This design was run with a modified .lib file in place of the original IHP SG13G2 PDK's. Gate delays, capacitances and power were changed (see the excerpt below), so these are not the results of the original IHP SG13G2. The PDK's .lef, .gds and wire RC files are unchanged.

## config.mk

```make
export PLATFORM = ihp-sg13g2
export DESIGN_NAME = preamble_generator
export DESIGN_NICKNAME = d
export VERILOG_FILES = /design/src/rtl/preamble_generator.sv
export SDC_FILE = /design/constraint.sdc
export NUM_CORES = 1
export LEC_CHECK = 0
export BUFFER_PORTS_ARGS = -buffer_cell sg13g2_buf_2
export CELL_PAD_IN_SITES_DETAIL_PLACEMENT = 0
export CELL_PAD_IN_SITES_GLOBAL_PLACEMENT = 1
export CORE_MARGIN = 20
export CORE_UTILIZATION = 44
export CTS_CLUSTER_SIZE = 7
export DETAILED_ROUTE_END_ITERATION = 6
export LIB_FILES = /design/modified/sg13g2_stdcell_typ_1p20V_25C.lib
export MAX_ROUTING_LAYER = Metal4
export PLACE_DENSITY_LB_ADDON = 0.1
export SLEW_MARGIN = 40
export SYNTH_ARGS = -nofsm -noshare
export SYNTH_HDL_FRONTEND = slang
export SYNTH_SLANG_ARGS = --single-unit
```

## constraint.sdc

```tcl
create_clock -name Clk -period 2.5 [get_ports Clk]
set_clock_uncertainty 0.05 [all_clocks]
set_input_delay 0.25 -clock Clk [delete_from_list [all_inputs] [get_ports Clk]]
set_output_delay 0.25 -clock Clk [all_outputs]
set_load 0.01 [all_outputs]
```

## src/rtl/preamble_generator.sv

```systemverilog
// OFDM transmit preamble source: NUM_STS_REP short training symbols followed by
// the long training field (32-sample guard + 2x64 LTS), streamed over valid/ready.
module preamble_generator #(
  parameter int NUM_STS_REP = 10,
  parameter bit WINDOW      = 1'b1
) (
  input  logic        Clk,
  input  logic        Rst,
  input  logic        Start,
  input  logic        Out_Ready,
  input  logic [15:0] LTS_Real,
  input  logic [15:0] LTS_Imag,
  output logic [5:0]  LTS_Addr,
  output logic [15:0] Out_Real,
  output logic [15:0] Out_Imag,
  output logic        OutputEnable,
  output logic        Sts_Flag,
  output logic        Busy,
  output logic        Done,
  output logic [2:0]  State_Dbg
);

  // Handshake: a sample moves when OutputEnable && Out_Ready at a rising Clk;
  // while Out_Ready is low every output register and counter holds its value.

  typedef enum logic [2:0] {
    S_IDLE   = 3'd0,
    S_STS    = 3'd1,
    S_LTS_GI = 3'd2,
    S_LTS    = 3'd3,
    S_DONE   = 3'd4
  } state_t;

  localparam logic [8:0] STS_LEN = 9'(16 * NUM_STS_REP);
  localparam logic [8:0] GI_END  = STS_LEN + 9'd32;
  localparam logic [8:0] TOTAL   = STS_LEN + 9'd160;

  localparam logic signed [15:0] STS_RE [16] = '{
    16'sd377, -16'sd1081, -16'sd106, 16'sd1171, 16'sd754, 16'sd1171, -16'sd106, -16'sd1081,
    16'sd377, 16'sd16, -16'sd647, -16'sd106, 16'sd0, -16'sd106, -16'sd647, 16'sd16
  };
  localparam logic signed [15:0] STS_IM [16] = '{
    16'sd377, 16'sd16, -16'sd647, -16'sd106, 16'sd0, -16'sd106, -16'sd647, 16'sd16,
    16'sd377, -16'sd1081, -16'sd106, 16'sd1171, 16'sd754, 16'sd1171, -16'sd106, -16'sd1081
  };

  state_t      state_q, state_d;
  logic [8:0]  idx_q, idx_d;      // index of the next sample to load
  logic [15:0] re_q, re_d;
  logic [15:0] im_q, im_d;
  logic        oe_q, oe_d;

  logic [15:0] sample_re, sample_im;
  logic [15:0] first_re, first_im;
  state_t      field;

  always_ff @(posedge Clk) begin
    if (Rst) begin
      state_q <= S_IDLE;
      idx_q   <= '0;
      re_q    <= '0;
      im_q    <= '0;
      oe_q    <= 1'b0;
    end else begin
      state_q <= state_d;
      idx_q   <= idx_d;
      re_q    <= re_d;
      im_q    <= im_d;
      oe_q    <= oe_d;
    end
  end

  // LTS_GI starts at ROM address 32, so one modulo-64 offset covers GI and both LTS copies.
  always_comb begin
    LTS_Addr = 6'd0;
    if (idx_q >= STS_LEN) LTS_Addr = idx_q[5:0] - STS_LEN[5:0] + 6'd32;
  end

  always_comb begin
    first_re  = WINDOW ? 16'(STS_RE[0] >>> 1) : STS_RE[0];
    first_im  = WINDOW ? 16'(STS_IM[0] >>> 1) : STS_IM[0];
    sample_re = LTS_Real;
    sample_im = LTS_Imag;
    if (idx_q < STS_LEN) begin
      sample_re = STS_RE[idx_q[3:0]];
      sample_im = STS_IM[idx_q[3:0]];
    end
    if (idx_q < STS_LEN)     field = S_STS;
    else if (idx_q < GI_END) field = S_LTS_GI;
    else                     field = S_LTS;
  end

  always_comb begin
    state_d = state_q;
    idx_d   = idx_q;
    re_d    = re_q;
    im_d    = im_q;
    oe_d    = oe_q;
    case (state_q)
      S_IDLE: begin
        if (Start) begin
          re_d    = first_re;
          im_d    = first_im;
          oe_d    = 1'b1;
          idx_d   = 9'd1;
          state_d = S_STS;
        end
      end
      S_STS, S_LTS_GI, S_LTS: begin
        if (Out_Ready) begin
          if (idx_q == TOTAL) begin
            re_d    = '0;
            im_d    = '0;
            oe_d    = 1'b0;
            idx_d   = '0;
            state_d = S_DONE;
          end else begin
            re_d    = sample_re;
            im_d    = sample_im;
            idx_d   = idx_q + 9'd1;
            state_d = field;
          end
        end
      end
      S_DONE:  state_d = S_IDLE;
      default: state_d = S_IDLE;
    endcase
  end

  assign Out_Real     = re_q;
  assign Out_Imag     = im_q;
  assign OutputEnable = oe_q;
  assign Sts_Flag     = (state_q == S_STS);
  assign Busy         = (state_q == S_STS) || (state_q == S_LTS_GI) || (state_q == S_LTS);
  assign Done         = (state_q == S_DONE);
  assign State_Dbg    = state_q;

endmodule
```

## ihp-sg13g2_excerpts/config.mk

```make
# Excerpt of ihp-sg13g2/config.mk
# The design's config.mk overrides what is set with ?=.
export DONT_USE_CELLS += \
sg13g2_lgcp_1 \
sg13g2_sighold \
sg13g2_slgcp_1 \
sg13g2_dfrbp_2
export MIN_ROUTING_LAYER    ?= Metal2
export MAX_ROUTING_LAYER    ?= Metal5
```

## ihp-sg13g2_excerpts/tech.lef

```lef
# Excerpt of ihp-sg13g2/lef/sg13g2_tech.lef
LAYER Metal2
  TYPE ROUTING ;
  DIRECTION VERTICAL ;
  PITCH 0.48 ;
  WIDTH 0.20 ;
END Metal2
LAYER Metal3
  TYPE ROUTING ;
  DIRECTION HORIZONTAL ;
  PITCH 0.42 ;
  WIDTH 0.20 ;
END Metal3
LAYER Metal4
  TYPE ROUTING ;
  DIRECTION VERTICAL ;
  PITCH 0.48 ;
  WIDTH 0.20 ;
END Metal4
LAYER Metal5
  TYPE ROUTING ;
  DIRECTION HORIZONTAL ;
  PITCH 0.42 ;
  WIDTH 0.20 ;
END Metal5
# Excerpt of ihp-sg13g2/lef/sg13g2_stdcell.lef
SITE CoreSite
  CLASS CORE ;
  SIZE 0.48 BY 3.78 ;
END CoreSite
```

## ihp-sg13g2_excerpts/setRC.tcl

```tcl
# Excerpt of ihp-sg13g2/setRC.tcl
# kohm/um and pF/um, for estimates until the routed wires are extracted.
set_layer_rc -layer Metal2 -resistance 2.53519E-03 -capacitance 1.69121E-04
set_layer_rc -layer Metal3 -resistance 1.54329E-03 -capacitance 1.82832E-04
set_layer_rc -layer Metal4 -resistance 6.31424E-04 -capacitance 1.66454E-04
set_layer_rc -layer Metal5 -resistance 6.84051E-04 -capacitance 8.57431E-05
set_wire_rc -signal -resistance 2.07259E-03 -capacitance 1.73072E-04
set_wire_rc -clock -resistance 2.48603E-03 -capacitance 1.44812E-04
```

## ihp-sg13g2_excerpts/modified/cells.lib

```liberty
/* modified .lib (not the original values) */
/* An excerpt, not the whole library; the values are the modified ones that the flow read. Cells:
   for some kinds of gate, the type with the most total area after synthesis (run 1). It also covers
   part of the worst setup path after synthesis (run 1). Delay tables are given for some arcs of
   that path, cut to the rows and columns near its slews and loads. Of an arc's conditions, only
   those that set its delay on the path are kept. Further tables are examples, with their first few
   index points only. Other cells, attributes and tables are omitted. */
/* /design/modified/sg13g2_stdcell_typ_1p20V_25C.lib (modified) */
library (sg13g2_stdcell_typ_1p20V_25C) {
  delay_model : table_lookup;
  capacitive_load_unit (1,pf);
  leakage_power_unit : "1pW";
  time_unit : "1ns";
  voltage_unit : "1V";
  input_threshold_pct_fall : 50;
  input_threshold_pct_rise : 50;
  nom_voltage : 1.2;
  output_threshold_pct_fall : 50;
  output_threshold_pct_rise : 50;
  slew_lower_threshold_pct_fall : 20;
  slew_lower_threshold_pct_rise : 20;
  slew_upper_threshold_pct_fall : 80;
  slew_upper_threshold_pct_rise : 80;
  power_lut_template (POWER_7x7ds1) {
    variable_1 : input_transition_time;
    variable_2 : total_output_net_capacitance;
  }
  lu_table_template (TIMING_DELAY_7x7ds1) {
    variable_1 : input_net_transition;
    variable_2 : total_output_net_capacitance;
  }
  power_lut_template (passive_POWER_7x1ds1) {
    variable_1 : input_transition_time;
  }
  cell (sg13g2_a221oi_1) {
    area : 14.5152;
    cell_leakage_power : 75.7709;
    pin (Y) {
      direction : "output";
      function : "!((A1*A2)+(B1*B2)+C1)";
      max_capacitance : 0.3;
      timing () {
        related_pin : "B2";
        timing_sense : negative_unate;
        timing_type : combinational;
        when : "(A1 * !A2 * B1 * !C1)";
        cell_rise (TIMING_DELAY_7x7ds1) {
          index_1 ("0.0186, 0.0966, 0.174");
          index_2 ("0.001, 0.0234");
          values ( \
            "0.128803, 0.36828", \
            "0.16352, 0.405108", \
            "0.188987, 0.437209" \
          );
        }
      }
      internal_power () {
        related_pin : "C1";
        rise_power (POWER_7x7ds1) {
          index_1 ("0.0186, 0.0966");
          index_2 ("0.001, 0.0234");
          values ( \
            "0.00250409, 0.00271404", \
            "0.00240781, 0.00255346" \
          );
        }
      }
    }
    pin (A1) {
      direction : "input";
      capacitance : 0.00353019;
    }
    pin (A2) {
      direction : "input";
      capacitance : 0.00357294;
    }
    pin (B1) {
      direction : "input";
      capacitance : 0.00348019;
    }
    pin (B2) {
      direction : "input";
      capacitance : 0.0035945;
    }
    pin (C1) {
      direction : "input";
      capacitance : 0.00339852;
    }
  }
  cell (sg13g2_and2_1) {
    area : 9.072;
    cell_leakage_power : 52.2918;
    pin (X) {
      direction : "output";
      function : "(A*B)";
      max_capacitance : 0.3;
    }
    pin (A) {
      direction : "input";
      capacitance : 0.00277139;
    }
    pin (B) {
      direction : "input";
      capacitance : 0.00276437;
    }
  }
  cell (sg13g2_and3_1) {
    area : 12.7008;
    pin (X) {
      direction : "output";
      function : "(A*B*C)";
      max_capacitance : 0.3;
      timing () {
        related_pin : "A";
        timing_sense : positive_unate;
        timing_type : combinational;
        cell_rise (TIMING_DELAY_7x7ds1) {
          index_1 ("0.0186, 0.0966");
          index_2 ("0.001, 0.0234, 0.039");
          values ( \
            "0.114174, 0.210195, 0.266028", \
            "0.154559, 0.251229, 0.307428" \
          );
        }
      }
    }
    pin (A) {
      direction : "input";
      capacitance : 0.00276393;
    }
    pin (B) {
      direction : "input";
      capacitance : 0.00274071;
    }
    pin (C) {
      direction : "input";
      capacitance : 0.0027495;
    }
  }
  cell (sg13g2_buf_1) {
    area : 7.2576;
    cell_leakage_power : 45.23;
    pin (X) {
      direction : "output";
      function : "A";
      max_capacitance : 0.3;
    }
    pin (A) {
      direction : "input";
      capacitance : 0.00291977;
    }
  }
  cell (sg13g2_buf_4) {
    area : 14.5152;
    pin (X) {
      direction : "output";
      function : "A";
      max_capacitance : 1.2;
      timing () {
        related_pin : "A";
        timing_sense : positive_unate;
        timing_type : combinational;
        cell_rise (TIMING_DELAY_7x7ds1) {
          index_1 ("0.0186, 0.0966, 0.174");
          index_2 ("0.001, 0.0936");
          values ( \
            "0.0800749, 0.165513", \
            "0.127195, 0.21397", \
            "0.160538, 0.250107" \
          );
        }
      }
    }
    pin (A) {
      direction : "input";
      capacitance : 0.00477577;
    }
  }
  cell (sg13g2_dfrbpq_1) {
    area : 48.9888;
    cell_leakage_power : 245.048;
    pin (Q) {
      direction : "output";
      function : "IQ";
      max_capacitance : 0.3;
      timing () {
        related_pin : "CLK";
        timing_sense : non_unate;
        timing_type : rising_edge;
        cell_rise (TIMING_DELAY_7x7ds1) {
          index_1 ("0.0186, 0.0966, 0.174");
          index_2 ("0.0234, 0.039");
          values ( \
            "0.190538, 0.22779", \
            "0.223344, 0.260695", \
            "0.245315, 0.282657" \
          );
        }
      }
    }
    pin (CLK) {
      direction : "input";
      capacitance : 0.00390525;
      internal_power () {
        rise_power (passive_POWER_7x1ds1) {
          index_1 ("0.0186, 0.0966, 0.174");
          values ( \
            "0.0104945, 0.0101275, 0.0101526" \
          );
        }
      }
    }
    pin (D) {
      direction : "input";
      capacitance : 0.00200166;
    }
    pin (RESET_B) {
      direction : "input";
      capacitance : 0.00717219;
    }
    ff (IQ,IQN) {
      clear : "RESET_B'";
      clocked_on : "CLK";
      next_state : "D";
    }
  }
  cell (sg13g2_inv_1) {
    area : 5.4432;
    cell_leakage_power : 28.9815;
    pin (Y) {
      direction : "output";
      function : "!(A)";
      max_capacitance : 0.3;
      timing () {
        related_pin : "A";
        timing_sense : negative_unate;
        timing_type : combinational;
        cell_rise (TIMING_DELAY_7x7ds1) {
          index_1 ("0.0966, 0.174, 0.3294");
          index_2 ("0.001, 0.0234");
          values ( \
            "0.0322651, 0.103177", \
            "0.040062, 0.130434", \
            "0.0497745, 0.1726" \
          );
        }
      }
    }
    pin (A) {
      direction : "input";
      capacitance : 0.00272408;
    }
  }
  cell (sg13g2_mux2_1) {
    area : 18.144;
    cell_leakage_power : 113.316;
    pin (X) {
      direction : "output";
      function : "(!S*A0)+(S*A1)";
      max_capacitance : 0.3;
      timing () {
        related_pin : "A0";
        timing_sense : positive_unate;
        timing_type : combinational;
        cell_rise (TIMING_DELAY_7x7ds1) {
          index_1 ("0.0186, 0.0966");
          index_2 ("0.001, 0.0234");
          values ( \
            "0.0777625, 0.147273", \
            "0.112718, 0.182556" \
          );
        }
      }
    }
    pin (A0) {
      direction : "input";
      capacitance : 0.00342008;
    }
    pin (A1) {
      direction : "input";
      capacitance : 0.00354807;
    }
    pin (S) {
      direction : "input";
      capacitance : 0.00621188;
    }
  }
  cell (sg13g2_nand2_1) {
    area : 7.2576;
    cell_leakage_power : 38.1854;
    pin (Y) {
      direction : "output";
      function : "!(A*B)";
      max_capacitance : 0.3;
      timing () {
        related_pin : "B";
        timing_sense : negative_unate;
        timing_type : combinational;
        cell_fall (TIMING_DELAY_7x7ds1) {
          index_1 ("0.0966, 0.174");
          index_2 ("0.001, 0.0234");
          values ( \
            "0.0453677, 0.125446", \
            "0.0562181, 0.149233" \
          );
        }
      }
    }
    pin (A) {
      direction : "input";
      capacitance : 0.00389601;
    }
    pin (B) {
      direction : "input";
      capacitance : 0.00402046;
    }
  }
  cell (sg13g2_nor2_1) {
    area : 7.2576;
    cell_leakage_power : 38.974;
    pin (Y) {
      direction : "output";
      function : "!(A+B)";
      max_capacitance : 0.3;
      timing () {
        related_pin : "A";
        timing_sense : negative_unate;
        timing_type : combinational;
        cell_rise (TIMING_DELAY_7x7ds1) {
          index_1 ("0.0186, 0.0966, 0.174");
          index_2 ("0.001, 0.0234");
          values ( \
            "0.0310414, 0.127959", \
            "0.0485518, 0.15099", \
            "0.0580663, 0.171085" \
          );
        }
      }
      internal_power () {
        related_pin : "B";
        rise_power (POWER_7x7ds1) {
          index_1 ("0.0186, 0.0966, 0.174");
          index_2 ("0.001, 0.0234, 0.039");
          values ( \
            "0.0013741, 0.00163111, 0.00163265", \
            "0.00132278, 0.0014753, 0.00149715", \
            "0.00141757, 0.00146169, 0.0014734" \
          );
        }
      }
    }
    pin (A) {
      direction : "input";
      capacitance : 0.00349678;
    }
    pin (B) {
      direction : "input";
      capacitance : 0.00335692;
    }
  }
  cell (sg13g2_o21ai_1) {
    area : 9.072;
    cell_leakage_power : 51.9224;
    pin (Y) {
      direction : "output";
      function : "!((A1+A2)*B1)";
      max_capacitance : 0.3;
      timing () {
        related_pin : "A1";
        timing_sense : negative_unate;
        timing_type : combinational;
        cell_rise (TIMING_DELAY_7x7ds1) {
          index_1 ("0.0186, 0.0966, 0.174");
          index_2 ("0.001, 0.0234, 0.039");
          values ( \
            "0.0735256, 0.24599, 0.364082", \
            "0.104883, 0.281635, 0.400039", \
            "0.125272, 0.312142, 0.430979" \
          );
        }
      }
    }
    pin (A1) {
      direction : "input";
      capacitance : 0.00418072;
    }
    pin (A2) {
      direction : "input";
      capacitance : 0.00414234;
    }
    pin (B1) {
      direction : "input";
      capacitance : 0.00397994;
    }
  }
  cell (sg13g2_or2_1) {
    area : 9.072;
    cell_leakage_power : 55.1496;
    pin (X) {
      direction : "output";
      function : "(A+B)";
      max_capacitance : 0.3;
      timing () {
        related_pin : "B";
        timing_sense : positive_unate;
        timing_type : combinational;
        cell_rise (TIMING_DELAY_7x7ds1) {
          index_1 ("0.0966, 0.174, 0.3294");
          index_2 ("0.001, 0.0234");
          values ( \
            "0.0742736, 0.131311", \
            "0.092702, 0.150464", \
            "0.118183, 0.178929" \
          );
        }
      }
    }
    pin (A) {
      direction : "input";
      capacitance : 0.00313531;
    }
    pin (B) {
      direction : "input";
      capacitance : 0.00291734;
    }
  }
  cell (sg13g2_tiehi) {
    area : 7.2576;
    cell_leakage_power : 34.259;
    pin (L_HI) {
      direction : "output";
      function : "1";
    }
  }
  cell (sg13g2_xnor2_1) {
    area : 14.5152;
    cell_leakage_power : 118.808;
    pin (Y) {
      direction : "output";
      function : "!(A^B)";
      max_capacitance : 0.3;
      timing () {
        related_pin : "A";
        timing_sense : non_unate;
        timing_type : combinational;
        cell_rise (TIMING_DELAY_7x7ds1) {
          index_1 ("0.0186, 0.0966");
          index_2 ("0.001, 0.0234");
          values ( \
            "0.0592917, 0.203192", \
            "0.0893122, 0.238255" \
          );
        }
      }
    }
    pin (A) {
      direction : "input";
      capacitance : 0.00640884;
    }
    pin (B) {
      direction : "input";
      capacitance : 0.00580067;
    }
  }
}
```

Results with the modified .lib:
The excerpt's cells in the synthesized netlist (run 1)
{"lib_cell": "dfrbpq_1", "n": 45, "area_um2": 2204.5}
{"lib_cell": "a221oi_1", "n": 29, "area_um2": 420.9}
{"lib_cell": "nor2_1", "n": 38, "area_um2": 275.8}
{"lib_cell": "nand2_1", "n": 26, "area_um2": 188.7}
{"lib_cell": "inv_1", "n": 27, "area_um2": 147.0}
{"lib_cell": "buf_1", "n": 19, "area_um2": 137.9}
{"lib_cell": "and2_1", "n": 11, "area_um2": 99.8}
{"lib_cell": "o21ai_1", "n": 10, "area_um2": 90.7}
{"lib_cell": "xnor2_1", "n": 6, "area_um2": 87.1}
{"lib_cell": "mux2_1", "n": 4, "area_um2": 72.6}
{"lib_cell": "buf_4", "n": 4, "area_um2": 58.1}
{"lib_cell": "or2_1", "n": 5, "area_um2": 45.4}
{"lib_cell": "and3_1", "n": 2, "area_um2": 25.4}
{"lib_cell": "tiehi", "n": 1, "area_um2": 7.3}
{"lib_cell": "types not in the excerpt (18)", "n": 103, "area_um2": 1035.8}
{"lib_cell": "total", "n": 330, "area_um2": 4896.8}

Cell delays on the worst setup path before layout (run 1)
OpenSTA, ideal clock, no wires.
{"block": "synth_launch", "path_kind": "register to register", "launch_clock_arrival_ns": 0.0000}
{"lib_cell": "dfrbpq_1", "arc": "CLK->Q", "edges": "rise->rise", "input_transition_ns": 0.0000, "load_pF": 0.0264, "cell_delay_ns": 0.1899}
{"lib_cell": "or2_1", "arc": "B->X", "edges": "rise->rise", "input_transition_ns": 0.0991, "load_pF": 0.0121, "cell_delay_ns": 0.1032}
{"lib_cell": "nand2b_1", "arc": "B->Y", "edges": "rise->fall", "input_transition_ns": 0.0521, "load_pF": 0.0298, "cell_delay_ns": 0.1323}
{"lib_cell": "inv_1", "arc": "A->Y", "edges": "fall->rise", "input_transition_ns": 0.1366, "load_pF": 0.0155, "cell_delay_ns": 0.0888}
{"lib_cell": "and3_1", "arc": "A->X", "edges": "rise->rise", "input_transition_ns": 0.0729, "load_pF": 0.0050, "cell_delay_ns": 0.1594}
{"lib_cell": "buf_4", "arc": "A->X", "edges": "rise->rise", "input_transition_ns": 0.0516, "load_pF": 0.0183, "cell_delay_ns": 0.1161}
{"lib_cell": "buf_2", "arc": "A->X", "edges": "rise->rise", "input_transition_ns": 0.0416, "load_pF": 0.0418, "cell_delay_ns": 0.1467}
{"lib_cell": "nand2_1", "arc": "B->Y", "edges": "rise->fall", "input_transition_ns": 0.1069, "load_pF": 0.0035, "cell_delay_ns": 0.0560}
{"lib_cell": "a221oi_1", "arc": "B2->Y", "edges": "fall->rise", "input_transition_ns": 0.0322, "load_pF": 0.0020, "cell_delay_ns": 0.1454}
{"block": "synth_path_end", "arrival_ns": 1.1380, "required_time_ns": 2.3230, "path_slack_ns": 1.1851}

Results with the modified .lib:
==> flow_metrics.tcl, run 1 <==
set metrics [dict create \
    powerDensity_mw_per_mm2 257.6 \
    ant_nets 0 \
    antenna_found_initial 0 \
    cts_tree "built" \
    p_leak_nw 170.2 \
    final_cell_mix "buf_2, dfrbpq_1, tiehi" \
    synthSimpleGateAreaFrac_pct 24.49 \
    synth-compound-area-share_pct 17.85 \
    drv_fanout 0 \
    synthMuxAreaShare_pct 1.482 \
    numClockSinks 45 \
    die_h_um 145.5 \
    synth_xor_area_share_pct 2.964 \
    post_cts_resized 0 \
    routed_via_density 5.647 \
    worstSetupPathType "flip-flop to flip-flop" \
    dpl.hpwl_um 9329 \
    fin_util_pct 56.65 \
    diodes 0 \
    max_freq_mhz 547.9 \
    die-area_mm2 0.02117 \
    crit_arrival_ps 1920 \
    drc 0 \
    start_util_pct 45.65 \
    grt_start_max_net_pins 9 \
    ioPinCount 81 \
    cp_max_fo 8 \
    nNetsFinal 505 \
    coreArea_mm2 0.01073 \
    report.final.setup_viol 0 \
    dr_wl_metal3_um 5042 \
    multi_input_area_mm2 0.002292 \
    cts-root-buf "buf_4" \
    drv_cap 0 \
    netlist_area_mm2 0.004897 \
    htree_levels 3 \
    clk_latency_ps 290 \
    cts_buffers 9 \
    regArea_mm2 0.002205 \
    first_pass_iters 4 \
    cts_setup_buffers 0 \
    ys_seq_elements 45 \
    n_tap_cell 0 \
    grt_use_total_pct 10.53 \
    finalNonFillerCells 470 \
    wl_metal4_um 263 \
    grt_pass1_wl_um 18100 \
    maxSlewViolCount 0 \
    metal2_length_um 6268 \
    yosysWarnings 1 \
    portBuffers 80 \
    fillerInstances 655 \
    rows 27 \
    syn_area_per_cell_um2 14.84 \
    cts.clk_slew.worst_paths_ps 60 \
    min-delay-path-class "input pin to flip-flop" \
    yosysSeqAreaShare_pct 45.02 \
    gp_congestion 0.6241 \
    vias 2654 \
    drive_gt1_share_pct 20.43 \
    routed_wl_um 11570 \
    hold_viol_final 0 \
    ir_worst_vdd_v 0.002122 \
    areaGrowthSynthToFinish_pct 24.12 \
    slew_headroom_pct 86.28 \
    synth_comb_area_leader "simple AND/OR/NAND/NOR gates" \
    fin_tns_setup_ps 0 \
    dp_cells 458 \
    grt_setup_unrepaired "false" \
    worst_pin_slew_ps 344.1 \
    post-route-min-period_ps 1825 \
    post-route-period-util_pct 73.01 \
    first_iter_violations 191 \
    crit_path_end_kind "flip-flop" \
    layout_commonest_cell "buf_2" \
    grt_pass1_vias 2794 \
    avgRoutedWirePerCell_um 24.63 \
    worstSetupStartpointType "flip-flop" \
    yosys.cell_types.count 32 \
    synthCells 330 \
    die_w_um 145.5 \
    crit_required_ps 2600 \
    grt-ovfl-total 0 \
    hold_buffers 0 \
    max-clock-path-buffers 2 \
    status "complete, no violations" \
]
[power breakdown]
part	total [W]	internal, W	switching [W]
clock	0.000316	0.000117	0.000200
sequential	0.00101	0.000988	0.0000226
combinational	0.000238	0.0000731	0.000165
total	0.00157	0.00118	0.000388
[state kept, by name, indices dropped and copies added, names as in the netlist]
signal and flops:
Out_Imag 16, OutputEnable 1, Out_Real 16, State_Dbg 3
idx_q 9
[through the flow]
stage / hold slack [ps] / cell area, µm² / setup WS [ps] / total power, W
2_1_floorplan: 203.7 / 5216 / 1185 / 0.001164
3_3_place_gp: 195.1 / 5920 / 794.8 / 0.001264
3_5_place_dp: 194.1 / 5920 / 691.8 / 0.001267
4_1_cts: 86.89 / 6078 / 661.0 / 0.001581
5_1_grt: 77.32 / 6078 / 494.1 / 0.001649
6_report: 97.40 / 6078 / 674.8 / 0.001566
[layout make-up]
class | count | area share [%]
Clock buffer | 12 | 2.597
Inverter | 27 | 2.418
Multi-Input combinational cell | 230 | 37.70
Sequential cell | 45 | 36.27
Tie cell | 45 | 5.373
Timing Repair Buffer | 111 | 15.64
[layer usage]
layer   GRT usage (%)  vias up  part of all wire (%)
Metal5              -        -                     0
Metal3          11.61       45                    44
Metal4              0        0                   2.3
Metal1              -     1419                     -
Metal2          19.62     1190                    54
[synthesized netlist by cell type (all sizes together)]
master | instances | share of area (%)
dfrbpq | 45 | 45
nor2 | 39 | 5.9
a21oi | 29 | 5.6
a221oi | 29 | 8.6
buf | 27 | 5.0
inv | 27 | 3.0
nand2 | 27 | 4.1
nor3 | 15 | 2.8
nand3 | 12 | 2.2
and2 | 11 | 2.0
o21ai | 10 | 1.9
nand2b | 9 | 1.7
a22oi | 7 | 1.6
nor2b | 6 | 1.1
nor4 | 6 | 1.3
xnor2 | 6 | 1.8
nand4 | 5 | 1.1
or2 | 5 | 0.93
mux2 | 4 | 1.5
xor2 | 4 | 1.2
and3 | 2 | 0.52
a21o | 1 | 0.26
and4 | 1 | 0.30
nand3b | 1 | 0.26
or4 | 1 | 0.30
tiehi | 1 | 0.15
[critical path, cell delays in order (launching register included)]
cell and delay (ps):
dfrbpq_1 220, o21ai_1 210, nand2_2 80, buf_1 190
and3_1 360, buf_1 280, nand2_1 80, a221oi_1 210
[cell families (layout without fill, tap and decap cells)]
| logic type | count (synthesis) | in the layout |
|---|---|---|
| AO/OA/AOI/OAI | 76 | 76 |
| XOR/XNOR | 10 | 10 |
| buffers and inverters | 54 | 150 |
| flip-flops | 45 | 45 |
| multiplexers | 4 | 4 |
| other | 1 | 45 |
| AND/OR/NAND/NOR | 140 | 140 |
[final timing paths]
kind	startpoint	to	slack [ps]	cells after the start
worst max-delay path	idx_q[5]	Out_Real[15]	670	7
worst max register to register	idx_q[5]	Out_Real[15]	670	7
worst min-delay path	Rst	idx_q[2]	100	2
worst min register to register	Out_Imag[0]	Out_Imag[0]	210	2
Note: power is estimated with default switching activity, not from simulation.
==> run 2, diff against run 1 <==
--- a/config.mk
+++ b/config.mk
@@ -9,7 +9,7 @@
 export CELL_PAD_IN_SITES_DETAIL_PLACEMENT = 0
 export CELL_PAD_IN_SITES_GLOBAL_PLACEMENT = 1
 export CORE_MARGIN = 20
-export CORE_UTILIZATION = 44
+export CORE_UTILIZATION = 41
 export CTS_CLUSTER_SIZE = 7
 export DETAILED_ROUTE_END_ITERATION = 6
 export LIB_FILES = /design/modified/sg13g2_stdcell_typ_1p20V_25C.lib
==> constraint.sdc (replaced) <==
create_clock -name Clk -period 1.7 [get_ports Clk]
set_clock_uncertainty 0.05 [all_clocks]
set_input_delay 0.17 -clock Clk [delete_from_list [all_inputs] [get_ports Clk]]
set_output_delay 0.17 -clock Clk [all_outputs]
set_load 0.01 [all_outputs]
Results with the modified .lib:
==> flow_metrics.tcl, run 2 (same netlist as run 1, synthesis figures left out) <==
set metrics [dict create \
    status "complete, no violations" \
    hold_viol_final 0 \
    die_w_um 149.3 \
    clk_latency_ps 280 \
    dpl_cell_area_mm2 0.005989 \
    n_tap_cell 0 \
    first_pass_iters 4 \
    post_cts_resized 0 \
    grt_pass1_vias 2923 \
    worst_pin_slew_ps 269.4 \
    crit_arrival_ps 1390 \
    fin_util_pct 53.32 \
    fin_tns_setup_ps 0 \
    grt_start_max_net_pins 9 \
    routed_wl_um 12080 \
    ir_worst_vdd_v 0.006886 \
    dpl.hpwl_um 9886 \
    p_leak_nw 198.6 \
    final_cell_mix "buf_2, dfrbpq_1, tiehi" \
    ant_nets 0 \
    avgRoutedWirePerCell_um 25.27 \
    portBuffers 80 \
    min-delay-path-class "input pin to flip-flop" \
    grt-ovfl-total 0 \
    cts.clk_slew.worst_paths_ps 60 \
    regArea_mm2 0.002205 \
    reg2reg_depth 6 \
    ioPinCount 81 \
    crit_path_end_kind "output port" \
    multi_input_area_mm2 0.002292 \
    drv_cap 0 \
    worstSetupStartpointType "flip-flop" \
    cp_max_fo 8 \
    drc 0 \
    htree_levels 3 \
    cts-root-buf "buf_4" \
    gp_congestion 0.6261 \
    vias 2728 \
    max-clock-path-buffers 2 \
    crit_required_ps 1480 \
    cts_tree "built" \
    hold_buffers 0 \
    min_from "LTS_Real[1]" \
    start_util_pct 42.46 \
    cts_setup_buffers 0 \
    r2r-start "State_Dbg[0]" \
    post-route-min-period_ps 1614 \
    drv_fanout 0 \
    design_area_mm2 0.006149 \
    dp_cells 466 \
    post-route-period-util_pct 94.97 \
    diodes 0 \
    areaGrowthSynthToFinish_pct 25.56 \
    routed_via_density 5.707 \
    power_w 0.002311 \
    max_freq_mhz 619.4 \
    first_iter_violations 114 \
    drive_gt1_share_pct 21.55 \
    cts_buffers 9 \
    worstSetupPathType "flip-flop to output port" \
    slew_headroom_pct 89.25 \
    die_h_um 149.3 \
    antenna_found_initial 0 \
    crit_path_start "idx_q[5]" \
    numClockSinks 45 \
    die-area_mm2 0.02229 \
    powerDensity_mw_per_mm2 375.9 \
    layout_commonest_cell "buf_2" \
    grt_use_total_pct 10.38 \
    fillerInstances 717 \
    maxSlewViolCount 0 \
    finalNonFillerCells 478 \
    grt_setup_unrepaired "false" \
    rows 28 \
    nNetsFinal 513 \
    grt_pass1_wl_um 18530 \
    coreArea_mm2 0.01153 \
    report.final.setup_viol 0 \
    hold_depth 3 \
]
==> run 2: final cells by class <==
class	count	share of cell area, %
Sequential cell	45	35.85
Multi-Input combinational cell	230	37.27
Inverter	27	2.390
Tie cell	45	5.311
Timing Repair Buffer	119	16.61
Clock buffer	12	2.567
==> run 2: final timing paths <==
check | endpoint | slack [ps]
worst max-delay path | LTS_Addr[1] | 90
worst min-delay path | Out_Real[1] | 20
worst max register to register | Out_Imag[13] | 210
worst min register to register | Out_Real[3] | 210
==> run 2: per-stage QoR <==
stage,setup WS (ps),hold WS (ps)
floorplan,385.1,203.7
global placement,260.0,197.1
detailed placement,245.2,195.4
CTS,27.74,11.62
global route,2.616,6.459
finish,85.60,23.40
==> run 2: power breakdown <==
group          switching [W]  internal, W
clock               0.000294     0.000171
sequential         0.0000335      0.00145
combinational       0.000247     0.000112
total               0.000574      0.00174
==> run 2: worst max-delay path: stages (launching register included) <==
cell and delay (ps):
dfrbpq_1 220, o21ai_1 200, nand2_2 140, buf_1 170, buf_2 160, and2_1 120, buf_2 100
==> run 2: per-layer routing <==
metal | track usage (%) | wire length [µm]
Metal5 | - | 0
Metal4 | 0 | 246
Metal3 | 12.48 | 5680
Metal2 | 17.99 | 6151
==> run 3, diff against run 2 <==
--- a/config.mk
+++ b/config.mk
@@ -5,9 +5,11 @@
 export SDC_FILE = /design/constraint.sdc
 export NUM_CORES = 1
 export LEC_CHECK = 0
+export ABC_AREA = 1
 export BUFFER_PORTS_ARGS = -buffer_cell sg13g2_buf_2
 export CELL_PAD_IN_SITES_DETAIL_PLACEMENT = 0
 export CELL_PAD_IN_SITES_GLOBAL_PLACEMENT = 1
+export CORE_ASPECT_RATIO = 0.7
 export CORE_MARGIN = 20
 export CORE_UTILIZATION = 41
 export CTS_CLUSTER_SIZE = 7
Results with the modified .lib:
==> flow_metrics.tcl, run 3 <==
set metrics [dict create \
    htree_levels 3 \
    ir_worst_vdd_v 0.007115 \
    post_cts_resized 0 \
    diodes 0 \
    switching_power_w 0.001439 \
    coreArea_mm2 0.01148 \
    crit_arrival_ps 1540 \
    yosysWarnings 1 \
    pwr-share-clk_pct 12.8 \
    n_tap_cell 0 \
    ioPinCount 81 \
    synth_top_cell_area_share_pct 43.69 \
    drc 0 \
    cts_buffers 9 \
    reg2reg_depth 10 \
    ant_nets 0 \
    routed_via_density 5.218 \
    status "complete, no violations" \
    dr_wl_metal3_um 6172 \
    reg2reg_to "Out_Imag[2]" \
    metal2_length_um 5726 \
    final_cell_mix "nor2_1, buf_2, nand2_1" \
    grt_setup_unrepaired "false" \
    cts.clk_slew.worst_paths_ps 60 \
    die_w_um 172.6 \
    power_w 0.003765 \
    synth_most_common_cell "nor2_1" \
    intPower_w 0.002327 \
    min_from "LTS_Real[10]" \
    grt-ovfl-total 0 \
    netlist_area_mm2 0.005046 \
    min-delay-path-class "input pin to flip-flop" \
    layout_commonest_cell "nor2_1" \
    portBuffers 80 \
    hold_depth 4 \
    synthCells 381 \
    post-route-min-period_ps 1396 \
    cts_setup_buffers 0 \
    p_leak_nw 191.9 \
    report.final.setup_viol 0 \
    wl_metal4_um 109 \
    grt_pass1_wl_um 18550 \
    hold_viol_final 0 \
    areaGrowthSynthToFinish_pct 23.23 \
    cp_max_fo 8 \
    cts-root-buf "buf_4" \
    synth.area.top_cells "dfrbpq_1, nor2_1, nor3_1, nand2_1, o21ai_1" \
    worstSetupPathType "flip-flop to flip-flop" \
    max_freq_mhz 716.4 \
    switching_share_pct 38.21 \
    fin_tns_setup_ps 0 \
    max-clock-path-buffers 2 \
    p_comb_share_pct 36.8 \
    drive_gt1_share_pct 21.82 \
    maxSlewViolCount 0 \
    worst_pin_slew_ps 242.4 \
    synth_top_flop_cell "dfrbpq_1" \
    dp_slack_ps 325.5 \
    die-area_mm2 0.02292 \
    r2r-start "State_Dbg[1]" \
    dpl_cell_area_mm2 0.006044 \
    antenna_found_initial 0 \
    first_pass_iters 4 \
    routed_wl_um 12010 \
    hold_buffers 1 \
    gp_congestion 0.6401 \
    syn_area_per_cell_um2 13.24 \
    first_iter_violations 120 \
    seqPwrFrac_pct 50.5 \
    avgRoutedWirePerCell_um 22.79 \
    fillerInstances 728 \
    cts_tree "built" \
    drv_fanout 0 \
    clk_latency_ps 300 \
    yosys.cell_types.count 24 \
    rrSetupSlack_ps 300 \
    die_h_um 132.8 \
    grt_start_max_net_pins 9 \
    start_util_pct 43.97 \
    yosysSeqAreaShare_pct 43.69 \
    ys_seq_elements 45 \
    grt_pass1_vias 2963 \
    min_to "Out_Real[10]" \
    synth_top_cell_by_area "dfrbpq_1" \
    worst_slack_ps 304.1 \
    synth_common_cells "nor2_1, nand2_1, nor3_1, dfrbpq_1, o21ai_1" \
    numClockSinks 45 \
    design_area_mm2 0.006218 \
    worstSetupStartpointType "flip-flop" \
    rows 23 \
    drv_cap 0 \
    powerDensity_mw_per_mm2 605.6 \
    grt_use_total_pct 10.02 \
    post-route-period-util_pct 82.11 \
    nNetsFinal 562 \
    crit_path_end_kind "flip-flop" \
    crit_required_ps 1840 \
    slew_headroom_pct 90.33 \
    vias 2750 \
    dpl.hpwl_um 9923 \
]
-- run 3: changes by cell type in the layout (fill, tap and decap cells not counted), moves of 8 or more --
| cell | previous run | this run |
|---|---|---|
| nor2_1 | 38 | 103 |
| nor3_1 | 15 | 46 |
| a221oi_1 | 29 | 0 |
| nand2_1 | 26 | 48 |
| o21ai_1 | 10 | 30 |
| a21oi_1 | 27 | 8 |
| nor2b_1 | 6 | 25 |
| and2_1 | 11 | 0 |
| nand2_2 | 1 | 10 |
| buf_1 | 32 | 24 |
| inv_1 | 27 | 19 |
-- run 3: worst max-delay path, stage by stage, from the launching register on --
cell,delay (ps)
dfrbpq_1,200
nor2_2,50
inv_1,50
nor2_1,30
nor2_1,90
nand2_1,180
inv_2,150
buf_8,130
buf_1,210
o21ai_1,110
nor2_1,60
-- run 3: layout make-up --
| cell class | count | area, µm² | area share (%) |
|---|---|---|---|
| multi-input combinational | 295 | 2444 | 39.31 |
| tie | 45 | 326.6 | 5.252 |
| clock buffer | 12 | 157.9 | 2.539 |
| timing repair buffer | 107 | 948.9 | 15.26 |
| sequential | 45 | 2205 | 35.45 |
| inverter | 23 | 136.1 | 2.189 |
-- run 3: power groups by stage --
stage / clock network [W] / logic (W) / registers [W]
6_report: 0.000481 / 0.00138 / 0.00190
5_1_grt: 0.000536 / 0.00157 / 0.00192
4_1_cts: 0.000497 / 0.00140 / 0.00190
3_5_place_dp: 0 / 0.00139 / 0.00193
3_3_place_gp: 0 / 0.00138 / 0.00193
2_1_floorplan: 0 / 0.000891 / 0.00196
-- run 3: metrics by stage --
| step | util, % | hold slack, ps | instances |
|---|---|---|---|
| 2_1_floorplan | - | 193.3 | 425 |
| 3_3_place_gp | 52.66 | 214.4 | 514 |
| 3_5_place_dp | 52.66 | 213.8 | 514 |
| 4_1_cts | 54.18 | 23.33 | 527 |
| 5_1_grt | 54.18 | 8.641 | 527 |
| 6_report | 54.18 | 33.26 | 527 |
-- run 3: cells by family (layout without fill, tap and decap cells) --
logic type	count (synthesis)	in the layout	synth area share, %
AOI/OAI and AO/OA	39	39	7.047
buffers and inverters	40	142	7.731
DFF	45	45	43.69
other	1	45	0.1438
and+or+nand+nor	256	256	41.39
-- run 3: how the worst max path moves through the flow --
stage	cells after the start	start	endpoint
after floorplan	10	idx_q[1]	Out_Real[4]
after global placement	10	State_Dbg[1]	Out_Imag[0]
after detailed placement	10	State_Dbg[1]	Out_Imag[5]
after CTS	10	State_Dbg[1]	Out_Imag[2]
after global routing	10	State_Dbg[0]	Out_Imag[2]
final	10	State_Dbg[1]	Out_Imag[2]
-- run 3: metal layers --
metal | global-route usage (%) | part of all wire (%) | up-vias
Metal1 | - | - | 1506
Metal2 | 15.54 | 48 | 1213
Metal3 | 13.57 | 51 | 31
Metal4 | 0 | 0.91 | 0
Metal5 | - | 0 | -
